File: src/rtl/board_enable_controller.sv
// board_enable_controller
//   Generates the 100 us system tick and the global board enable that feeds
//   the CPU power sequencer. Holds enable low for POR_TICKS after power-on,
//   debounces the power request, latches supply faults and enforces a
//   minimum off-time before any restart.
//
// Ports
//   sysclk        in   single clock for the block
//   reset_INV     in   asynchronous active-low reset
//   pwr_req       in   asynchronous power request, high = on
//   fault         in   asynchronous supply fault, high = fault
//   enable        out  registered board enable (high only in ON)
//   tick_100us    out  registered one-cycle tick pulse
//   state         out  current FSM state for status readback
//   fault_latched out  registered sticky fault flag
module board_enable_controller #(
  parameter int unsigned TICK_DIV       = 500,
  parameter int unsigned POR_TICKS      = 100,
  parameter int unsigned DEBOUNCE_TICKS = 20,
  parameter int unsigned MIN_OFF_TICKS  = 100
) (
  input  logic       sysclk,
  input  logic       reset_INV,
  input  logic       pwr_req,
  input  logic       fault,
  output logic       enable,
  output logic       tick_100us,
  output logic [2:0] state,
  output logic       fault_latched
);

  typedef enum logic [2:0] {
    POR_WAIT = 3'b000,
    OFF      = 3'b001,
    ON       = 3'b010,
    FAULT    = 3'b011,
    HOLDOFF  = 3'b100
  } state_t;

  localparam logic [9:0] TICK_LAST = 10'(TICK_DIV - 1);
  localparam logic [7:0] DB_LAST   = 8'(DEBOUNCE_TICKS - 1);
  localparam logic [7:0] POR_T     = 8'(POR_TICKS);
  localparam logic [7:0] MOFF_T    = 8'(MIN_OFF_TICKS);

  logic       req_m, req_s;
  logic       fault_m, fault_s;
  logic [9:0] presc;
  logic       req_db;
  logic [7:0] db_cnt;
  logic [7:0] timer;
  state_t     state_q, state_d;
  logic       fault_clr;

  // Two-flop synchronisers for the asynchronous inputs
  always_ff @(posedge sysclk or negedge reset_INV) begin
    if (!reset_INV) begin
      req_m   <= 1'b0;
      req_s   <= 1'b0;
      fault_m <= 1'b0;
      fault_s <= 1'b0;
    end else begin
      req_m   <= pwr_req;
      req_s   <= req_m;
      fault_m <= fault;
      fault_s <= fault_m;
    end
  end

  // Prescaler; the registered tick is also the internal timebase
  always_ff @(posedge sysclk or negedge reset_INV) begin
    if (!reset_INV) begin
      presc      <= '0;
      tick_100us <= 1'b0;
    end else begin
      tick_100us <= (presc == TICK_LAST);
      if (presc == TICK_LAST) presc <= '0;
      else                    presc <= presc + 10'd1;
    end
  end

  // Debounce: a mismatch must persist across DEBOUNCE_TICKS ticks
  always_ff @(posedge sysclk or negedge reset_INV) begin
    if (!reset_INV) begin
      req_db <= 1'b0;
      db_cnt <= '0;
    end else if (req_s == req_db) begin
      db_cnt <= '0;
    end else if (tick_100us) begin
      if (db_cnt == DB_LAST) begin
        req_db <= req_s;
        db_cnt <= '0;
      end else begin
        db_cnt <= db_cnt + 8'd1;
      end
    end
  end

  always_comb begin
    state_d = state_q;
    if (state_q != FAULT && fault_latched) begin
      state_d = FAULT;
    end else begin
      case (state_q)
        POR_WAIT: if (timer == POR_T)          state_d = OFF;
        OFF:      if (req_db)                  state_d = ON;
        ON:       if (!req_db)                 state_d = HOLDOFF;
        FAULT:    if (!fault_s && !req_db)     state_d = HOLDOFF;
        HOLDOFF:  if (timer == MOFF_T)         state_d = OFF;
        default:                               state_d = OFF;
      endcase
    end
  end

  assign fault_clr = (state_q == FAULT) && (state_d == HOLDOFF);

  // FSM, state timer, fault latch; enable is registered from the next state
  // so it moves on the same edge that state enters or leaves ON.
  always_ff @(posedge sysclk or negedge reset_INV) begin
    if (!reset_INV) begin
      state_q       <= POR_WAIT;
      timer         <= '0;
      enable        <= 1'b0;
      fault_latched <= 1'b0;
    end else begin
      state_q <= state_d;
      enable  <= (state_d == ON);
      if (state_d != state_q)                timer <= '0;
      else if (tick_100us && timer != 8'hFF) timer <= timer + 8'd1;
      // set wins over clear
      if (fault_s)        fault_latched <= 1'b1;
      else if (fault_clr) fault_latched <= 1'b0;
    end
  end

  assign state = state_q;

endmodule

File: config.mk
export PLATFORM = ihp-sg13g2
export DESIGN_NAME = board_enable_controller
export DESIGN_NICKNAME = d
export VERILOG_FILES = /design/src/rtl/board_enable_controller.sv
export SDC_FILE = /design/constraint.sdc
export NUM_CORES = 1
export LEC_CHECK = 0
export ABC_AREA = 0
export BUFFER_PORTS_ARGS = -buffer_cell sg13g2_buf_1
export CORE_UTILIZATION = 40
export CTS_CLUSTER_SIZE = 6
export DETAILED_ROUTE_END_ITERATION = 8
export PLACE_DENSITY = 0.56
export SYNTH_ARGS = -nofsm -noshare
export SYNTH_HDL_FRONTEND = slang
export SYNTH_SLANG_ARGS = --single-unit
export TNS_END_PERCENT = 30
File: constraint.sdc
create_clock -name sysclk -period 2 [get_ports sysclk]
set_clock_uncertainty 0.1 [all_clocks]
set_input_delay 0.2 -clock sysclk [delete_from_list [all_inputs] [get_ports sysclk]]
set_output_delay 0.2 -clock sysclk [all_outputs]
set_load 0.005 [all_outputs]
==> results of run 1 <==
==> flip-flops by register name (all words and copies together) (netlist names), 3 cells and up <==
name and cells:
db_cnt 8, state 3, timer 8, presc 10
==> worst paths after layout <==
path	startpoint	to	slack [ps]	cells past startpoint
min	req_m$_DFF_PN0_	req_s$_DFF_PN0_	100	0
min in group asynchronous	reset_INV	timer[0]$_DFFE_PN0P_	190	1
max in group asynchronous	reset_INV	state[1]$_DFF_PN0_	1080	3
min reg2reg	req_m$_DFF_PN0_	req_s$_DFF_PN0_	100	0
max	req_db$_DFFE_PN0P_	timer[7]$_DFFE_PN0P_	620	4
max reg2reg	req_db$_DFFE_PN0P_	timer[7]$_DFFE_PN0P_	620	4
==> cell usage in the layout, fill, tap and decap left out <==
| cell | netlist | final |
|---|---|---|
| a21o_1 | 2 | 2 |
| a21oi_1 | 11 | 11 |
| a221oi_1 | 1 | 1 |
| and2_1 | 3 | 3 |
| and3_1 | 3 | 3 |
| and3_2 | 1 | 1 |
| and4_1 | 13 | 13 |
| buf_1 | 3 | 19 |
| buf_4 | 2 | 9 |
| dfrbpq_1 | 37 | 37 |
| dlygate4sd3_1 | 0 | 2 |
| inv_1 | 8 | 11 |
| mux2_1 | 6 | 6 |
| mux2_2 | 1 | 1 |
| nand2_1 | 11 | 11 |
| nand2_2 | 1 | 1 |
| nand2b_1 | 3 | 3 |
| nand3_1 | 10 | 10 |
| nand3b_1 | 3 | 3 |
| nand4_1 | 4 | 4 |
| nor2_1 | 19 | 19 |
| nor2_2 | 1 | 1 |
| nor2b_1 | 3 | 3 |
| nor3_1 | 3 | 3 |
| nor4_1 | 3 | 3 |
| nor4_2 | 1 | 1 |
| o21ai_1 | 10 | 10 |
| or3_1 | 1 | 1 |
| xnor2_1 | 8 | 8 |
| xor2_1 | 8 | 8 |
==> critical path, stage by stage (launching register included) <==
cell and delay (ps):
dfrbpq_1 210, nand2b_1 130, o21ai_1 80, a221oi_1 470, and4_1 260
==> metrics by stage <==
| step | utilization [%] | setup slack (ps) | hold WS (ps) |
|---|---|---|---|
| global route | 43.2 | 528 | 103 |
| CTS | 43.2 | 622 | 99.1 |
| floorplan | - | 889 | 83.6 |
| detailed placement | 41.0 | 647 | 86.3 |
| finish | 43.2 | 625 | 98.7 |
| global placement | 41.0 | 703 | 84.4 |
==> per-layer routing <==
layer,vias to the layer above,GRT usage (%),share of wire [%]
Metal2,631,12.9,56
Metal1,719,-,-
Metal4,0,0,1.1
Metal5,-,0,0
Metal3,14,6.92,43
==> what timing repair did <==
action | 4_1_cts | 5_1_grt
hold endpoints to repair | 2 | 0
hold buffers | 2 | 0
setup buffers | 0 | 0
==> power groups by stage <==
stage / clock network (µW) / logic, µW / registers [µW]
finish: 338 / 232 / 1070
global placement: 0 / 211 / 1080
floorplan: 0 / 168 / 1070
detailed placement: 0 / 227 / 1080
CTS: 351 / 233 / 1070
global route: 379 / 256 / 1070
==> area by class of cell <==
cell class | instances | area [µm²]
timing repair buffer | 21 | 171
clock inverter | 3 | 16.3
inverter | 8 | 43.5
clock buffer | 9 | 131
sequential | 37 | 1810
multi-input combinational | 130 | 1420
fill | 489 | 4720
==> cells by family (layout without fill, tap and decap cells) <==
| family | Yosys count | in the layout | share of synthesized area, % |
|---|---|---|---|
| AOI/OAI and AO/OA | 24 | 24 | 6.77 |
| xor gates and xnor gates | 16 | 16 | 6.82 |
| buffers and inverters | 16 | 41 | 5.06 |
| DFF | 37 | 37 | 53.3 |
| muxes | 7 | 7 | 3.78 |
| and+or+nand+nor | 83 | 83 | 24.3 |
==> results.ini, run 1 <==
[outcome]
status=finished clean

[sta]
slew_violations=0
grt_setup_unrepaired=false
setup_violations=0
fin_crit_ps=1380
fin_crit_sh_pct=68.8
fin_tns_setup_ps=0
fanout_violations=0
hold_violations=0
max_freq_mhz=727
worst-slew-pin-transition_ps=539
max_slew_margin_pct=78.5

[die]
core-area_um2=8320
nWellTaps=0
die_x_um=127
ioPinCount=10
rows=24
start_util_pct=40.9
die_height_um=127
die_area_um2=16200

[grt]
grt_max_degree=9
grt.total_usage_pct=4.78
grt_pass1_wl_um=8450
antenna_found_initial=0
grt_pass1_vias=1381
overflow=0

[job]
max-cap-violations=0

[detailed_routing]
wl_per_cell_um=24.7
drt_pass1_iterations=4
drt_iter0_drc=57
dr_wl_metal4_um=58
drt_wl_total_um=5140
wl_metal2_um=2880
postRouteAntennaNets=0
drc=0
routed-via-count=1364
vias_per_cell=6.56
dr_wl_metal3_um=2200

[setup_path]
critPathLaunchType=flop
worstSetupEndpointType=flop
cp.arrival_ps=1370
cp_max_fo=8
worstPathRequired_ps=2000
crit_type=flop to flop

[layout]
nets=211
fin_area_um2=3590
syn_to_final_growth_pct=5.54
diodes=0
layout-drive-gt1-share_pct=6.73
instances_no_fill=208

[power]
ir_worst_vdd_mv=2.79
p_clk_share_pct=20.6
p_comb_share_pct=14.2
p_total_uw=1640
leakagePower_uw=0.312
swShare_pct=21.0
internal_power_uw=1290
power.density_nw_per_um2=455
netSwitchingPower_uw=343
seqPwrFrac_pct=65.2

[clock_tree]
clkTransAtPathRegs_ps=40
cts_buffers=9
tritoncts=built
cts_root_buffer=buf_4
cts_max_level=3
cts_buffer_depth=2
cts_sinks=37
clock_latency_ps=220
ctsResizeCount=0

[synthesis]
syn_nets=187
yosysWarnings=1
synth.cell_area_um2=3400
synth-seq-cells=37
synth_commonest_cells=dfrbpq_1 (37), nor2_1 (19), and4_1 (13), a21oi_1 (11), nand2_1 (11)
ys_types=32
synth_area_leaders=dfrbpq_1 (53%), and4_1 (5.5%), nor2_1 (4.1%)
synth_top_area_share_pct=53.3
ys.flop_type=dfrbpq_1
synthDominantAreaCellType=dfrbpq_1
synth_cells=183
synth.avg_cell_area_um2=18.6
synth.most_common_cell=dfrbpq_1
seq_area_frac_synth_pct=53.3

[placed_design]
place.gp.congestion=0.460
dpl-instance-area_um2=3410
io_buffers=9
placed_cells=194
hpwlAfterDp_um=3760

[worst_hold_path]
hold_class=flop to flop

No activity file was read; power rests on OpenSTA's default activity.
==> run 2, diff against run 1 <==
--- a/config.mk
+++ b/config.mk
@@ -10,7 +10,7 @@
 export CORE_UTILIZATION = 40
 export CTS_CLUSTER_SIZE = 6
 export DETAILED_ROUTE_END_ITERATION = 8
-export PLACE_DENSITY = 0.56
+export PLACE_DENSITY = 0.58
 export SYNTH_ARGS = -nofsm -noshare
 export SYNTH_HDL_FRONTEND = slang
 export SYNTH_SLANG_ARGS = --single-unit
==> constraint.sdc (replaced) <==
create_clock -name sysclk -period 1.25 [get_ports sysclk]
set_clock_uncertainty 0.1 [all_clocks]
set_input_delay 0.125 -clock sysclk [delete_from_list [all_inputs] [get_ports sysclk]]
set_output_delay 0.125 -clock sysclk [all_outputs]
set_load 0.005 [all_outputs]
==> run 2 against run 1 <==
Effect of this change: die area did not move; first-iteration DRC count grew 18%; sequential cell count did not move; worst setup slack got worse by 550 ps; clock power up 61%; count of clock-buffer cells in the layout stayed put; cell count is 3.4% higher; via count grew 3.5%; fmax is 17% higher; largest power group unchanged; sequential power increased by 59%; critical path depth stayed put.
==> results.ini, run 2 (same netlist as run 1, synthesis figures left out) <==
[power]
power.density_nw_per_um2=723  ; +59%
netSwitchingPower_uw=545  ; +59%
leakagePower_uw=0.306  ; -1.9%
ir_worst_vdd_mv=3.52  ; +26%
seqPwrFrac_pct=64.4  ; -0.8 points
p_comb_share_pct=15.0  ; +0.8 points
swShare_pct=20.7  ; -0.28 points
p_clk_share_pct=20.7  ; about the same
internal_power_uw=2090  ; +62%

[setup_path]
crit_top_cell=and4_1
crit_path_top_delay_cell=and4_1
critPathLaunchType=flop
worstSetupEndpointType=flop
cp.arrival_ps=1190  ; -180 ps
crit_chain=nor4_2, and4_1, nand2_1, and4_1
slowest_delay_ps=230  ; -240 ps
cp_max_fo=8  ; unchanged
worstPathRequired_ps=1260  ; -740 ps
crit_type=flop to flop

[clock_tree]
cts_root_buffer=buf_4
tritoncts=built
clock_latency_ps=230  ; about the same
cts_max_level=3  ; unchanged
clkTransAtPathRegs_ps=40  ; about the same
cts_buffers=9  ; unchanged
cts_buffer_depth=2  ; unchanged
postCtsSetupBuffers=0  ; unchanged
cts_sinks=37  ; unchanged

[sta]
max_slew_margin_pct=87.6  ; +9.1 points
fin_tns_setup_ps=0  ; unchanged
slew_violations=0  ; unchanged
hold_violations=0  ; unchanged
grt_setup_unrepaired=false
setup_violations=0  ; unchanged
fanout_violations=0  ; unchanged
layout_setup_ws_ps=74.4  ; -550 ps
worst-slew-pin-transition_ps=312  ; -227 ps
max_freq_mhz=851  ; +17%
fin_crit_sh_pct=94.0  ; +25 points
fin_crit_ps=1180  ; -200 ps
whs_ps=80.8  ; -18.0 ps

[layout]
layout-drive-gt1-share_pct=7.44  ; +0.71 points
instances_no_fill=215  ; +3.4%
diodes=0  ; unchanged
final_common_cell=dfrbpq_1
syn_to_final_growth_pct=7.14
final_cell_mix=dfrbpq_1 (37), buf_1 (24), nor2_1 (19)
fin_area_um2=3650  ; +1.5%
largest_reg_flops=10  ; unchanged
nets=218  ; +3.3%
nFillCells=501  ; +2.5%
top_register=presc
reg.largest.list=presc x10, db_cnt x8, timer x8

[outcome]
status=finished clean

[detailed_routing]
dr_wl_metal4_um=73  ; +26%
drt_wl_total_um=4940  ; -3.9%
drc=0  ; unchanged
vias_per_cell=6.57  ; +0.15%
postRouteAntennaNets=0  ; unchanged
drt_pass1_iterations=4  ; unchanged
drt_iter0_drc=67  ; +18%
dr_wl_metal3_um=2280  ; +3.7%
wl_per_cell_um=23.0  ; -7.0%
wl_metal2_um=2580  ; -10%
routed-via-count=1412  ; +3.5%

[placed_design]
hpwlAfterDp_um=3680  ; -2.3%
placed_cells=201  ; +3.6%
place.gp.congestion=0.455  ; -1.2%
io_buffers=9  ; unchanged
dpl-instance-area_um2=3470  ; +1.5%
place_ws_ps=107  ; -539 ps

[die]
rows=24  ; unchanged
start_util_pct=40.9  ; unchanged
ioPinCount=10  ; unchanged
core-area_um2=8320  ; unchanged
die_x_um=127  ; unchanged
die_height_um=127  ; unchanged
die_area_um2=16200  ; unchanged
nWellTaps=0  ; unchanged

[grt]
grt_pass1_vias=1402  ; +1.5%
grt.total_usage_pct=4.62  ; -0.15 points
antenna_found_initial=0  ; unchanged
overflow=0  ; unchanged
grt_max_degree=9  ; unchanged
grt_pass1_wl_um=8060  ; -4.5%

[job]
max-cap-violations=0  ; unchanged

[worst_hold_path]
hold_class=input pin to asynchronous set/reset pin

## run 2: cell count changes in the layout (fill, tap and decap cells not counted), sizes merged
cell	delta
buf	+7
## run 2: per-stage QoR
stage	total power, µW	util [%]
after floorplan	1980	-
after detailed placement	2100	41.7
final	2640	43.8
after CTS	2650	43.8
after global routing	2760	43.8
after global placement	2080	41.7
## run 2: final cells by class
cell class                 instances  area, µm²  area share (%)
sequential                        37       1810            49.7
multi-input combinational        130       1420            38.9
timing repair buffer              28        225            6.17
clock buffer                       9        131            3.58
inverter                           8       43.5            1.19
clock inverter                     3       16.3           0.448
## run 2: metal layers
layer / up-vias / GRT usage (%) / share of wire, %
Metal4: 0 / 0 / 1.5
Metal3: 30 / 7.65 / 46
Metal1: 739 / - / -
Metal5: - / 0 / 0
Metal2: 643 / 11.3 / 52
## run 2: what timing repair did
action / CTS / global route
setup endpoints to repair: 0 / 5
resized for setup: 0 / 1
hold buffers: 2 / 0
hold endpoints to repair: 2 / 0
## run 2: worst max-delay path, delay by kind of cell (launching register included)
family | cells | cell delay (ps)
flip-flops | 1 | 220
AND/OR/NAND/NOR | 4 | 750
## run 2: final timing paths
check,from,end,slack (ps),depth (start not counted)
setup / recovery,timer[7]$_DFFE_PN0P_,timer[2]$_DFFE_PN0P_,70,4
hold / removal,reset_INV,presc[0]$_DFF_PN0_,80,1
setup reg to reg,timer[7]$_DFFE_PN0P_,timer[2]$_DFFE_PN0P_,70,4
hold reg to reg,fault_m$_DFF_PN0_,fault_s$_DFF_PN0_,100,0
max in group asynchronous,reset_INV,timer[0]$_DFFE_PN0P_,630,3
min in group sysclk,fault_m$_DFF_PN0_,fault_s$_DFF_PN0_,100,0
## run 2: power by group through the flow
stage | sequential, µW | combinational, µW | clock (µW)
5_1_grt | 1700 | 447 | 612
2_1_floorplan | 1710 | 269 | 0
4_1_cts | 1700 | 389 | 564
3_5_place_dp | 1720 | 383 | 0
3_3_place_gp | 1710 | 370 | 0
6_report | 1700 | 394 | 545
==> run 3, diff against run 2 <==
==> constraint.sdc (replaced) <==
create_clock -name sysclk -period 1 [get_ports sysclk]
set_clock_uncertainty 0.1 [all_clocks]
set_input_delay 0.1 -clock sysclk [delete_from_list [all_inputs] [get_ports sysclk]]
set_output_delay 0.1 -clock sysclk [all_outputs]
set_load 0.005 [all_outputs]
==> run 3 against run 2 <==
Effect of this change: the run now ends with setup timing unresolved; worst setup slack lost 140 ps; critical path depth increased by 2; count of clock-buffer cells in the layout increased by 4; cell area up 9.3%; utilization is 4.1 points higher; combinational power grew 48%; highest routed layer unchanged.
==> results.ini, run 3 (same netlist as run 1, synthesis figures left out) <==
[grt]
grt_pass1_wl_um=8900  ; +10%
grt_pass1_vias=1546  ; +10%
grt_max_degree=9  ; unchanged
grt.total_usage_pct=4.97  ; +0.35 points
overflow=0  ; unchanged
antenna_found_initial=0  ; unchanged

[detailed_routing]
wl_per_cell_um=21.3  ; -7.1%
vias_per_cell=6.04  ; -8.0%
drt_pass1_iterations=4  ; unchanged
drt_wl_total_um=5270  ; +6.7%
postRouteAntennaNets=0  ; unchanged
drt_iter0_drc=53  ; -21%
drc=0  ; unchanged
routed-via-count=1493  ; +5.7%

[sta]
max_freq_mhz=941  ; +11%
max_slew_margin_pct=92.1  ; +4.5 points
hold_violations=0  ; unchanged
fanout_violations=0  ; unchanged
layout_setup_ws_ps=-63.2  ; -138 ps
setup_violations=9  ; +9
fin_crit_ps=1060  ; -112 ps
worst-slew-pin-transition_ps=198  ; -114 ps
fin_crit_sh_pct=106  ; +12 points
slew_violations=0  ; unchanged
grt_setup_unrepaired=true

[layout]
top_register=presc
regArea_um2=1830  ; +0.80%
post-route-util_pct=47.9  ; +4.1 points
layout-drive-gt1-share_pct=19.0  ; +12 points
largest_reg_flops=10  ; unchanged
syn_to_final_growth_pct=17.1
final_common_cell=buf_1
final_cell_mix=buf_1 (41), dfrbpq_1 (29), nor2_1 (18)
nFillCells=500  ; -0.20%
diodes=0  ; unchanged
fin_area_um2=3980  ; +9.3%
reg.largest.list=presc x10, db_cnt x8, timer x8
nets=246  ; +13%
multi_input_area_um2=1450  ; +2.2%

[clock_tree]
cts_sinks=37  ; unchanged
clock_latency_ps=230  ; about the same
cts_buffer_depth=2  ; unchanged
cts_max_level=3  ; unchanged
tritoncts=built
clkTransAtPathRegs_ps=50  ; about the same
cts_buffers=9  ; unchanged
cts_root_buffer=buf_4

[die]
die_height_um=127  ; unchanged
start_util_pct=40.9  ; unchanged
die_x_um=127  ; unchanged
core-area_um2=8320  ; unchanged
rows=24  ; unchanged
die_area_um2=16200  ; unchanged
ioPinCount=10  ; unchanged
nWellTaps=0  ; unchanged

[placed_design]
io_buffers=9  ; unchanged
place.gp.congestion=0.464  ; +2.1%
dpl-instance-area_um2=3700  ; +6.7%
hpwlAfterDp_um=3870  ; +5.2%

[power]
leakagePower_uw=0.287  ; -6.3%
p_clk_share_pct=21.5  ; +0.8 points
internal_power_uw=2730  ; +31%
p_comb_share_pct=16.9  ; +1.9 points
seqPwrFrac_pct=61.6  ; -2.8 points
netSwitchingPower_uw=722  ; +32%
power.density_nw_per_um2=867  ; +20%
ir_worst_vdd_mv=6.10  ; +73%
swShare_pct=20.9  ; +0.22 points

[outcome]
status=complete, but fails checks
violations=setup timing

[setup_path]
crit_type=flop to flop
cp_max_fo=8  ; unchanged
worstSetupEndpointType=flop
critPathLaunchType=flop
cp.arrival_ps=1060  ; -130 ps
worstPathRequired_ps=1000  ; -260 ps

[worst_hold_path]
hold_class=input pin to asynchronous set/reset pin

[job]
max-cap-violations=0  ; unchanged

==> run 3: power groups by stage <==
stage / Clock [µW] / Combinational [µW] / Sequential (µW)
floorplan: 0 / 358 / 2150
global placement: 0 / 505 / 2140
detailed placement: 0 / 524 / 2150
CTS: 773 / 575 / 2120
global route: 826 / 648 / 2130
finish: 744 / 584 / 2130
==> run 3: area by class of cell <==
| cell class | count | share of cell area [%] |
|---|---|---|
| multi-input combinational | 130 | 36.4 |
| clock inverter | 3 | 0.410 |
| timing repair buffer | 56 | 12.2 |
| inverter | 8 | 1.09 |
| sequential | 37 | 45.9 |
| clock buffer | 13 | 4.01 |
==> run 3: final timing paths <==
path / start / depth (start not counted) / slack (ps) / endpoint
min reg2reg: fault_m$_DFF_PN0_ / 0 / 110 / fault_s$_DFF_PN0_
min in group sysclk: fault_m$_DFF_PN0_ / 0 / 110 / fault_s$_DFF_PN0_
max: state[1]$_DFF_PN0_ / 6 / -60 / timer[0]$_DFFE_PN0P_
max reg2reg: state[1]$_DFF_PN0_ / 6 / -60 / timer[0]$_DFFE_PN0P_
min: reset_INV / 1 / 100 / timer[2]$_DFFE_PN0P_
max in group asynchronous: reset_INV / 2 / 510 / timer[6]$_DFFE_PN0P_
==> run 3: critical path, cell delays in order (launching register included) <==
cell      delay [ps]
dfrbpq_2         220
buf_2             90
nor2_2            70
nand2_2           60
o21ai_1          110
buf_4            140
and4_1           160
==> run 3: stage by stage <==
stage / setup slack, ps / std cells / TNS [ps] / hold slack, ps / power, µW
floorplan: -43.7 / 183 / -269 / 32.2 / 2500
global placement: -112 / 226 / -886 / 84.9 / 2650
detailed placement: -171 / 226 / -1320 / 84.5 / 2670
CTS: -53.2 / 247 / -353 / 107 / 3470
global route: -107 / 247 / -999 / 107 / 3600
finish: -63.2 / 247 / -468 / 104 / 3450
==> run 3: per-layer routing <==
| metal | up-vias | routed length (µm) | GRT usage (%) |
|---|---|---|---|
| Metal5 | - | 0 | 0 |
| Metal4 | 0 | 102 | 0 |
| Metal3 | 32 | 2160 | 7.05 |
| Metal2 | 669 | 3000 | 13.7 |
| Metal1 | 792 | - | - |
==> run 3: timing repair <==
item	4_1_cts	5_1_grt
setup endpoints to repair	10	24
resized for setup	6	13
pin swaps	6	13
setup buffers	3	0
hold endpoints to repair	2	0
hold buffers	2	0
cloned	0	0
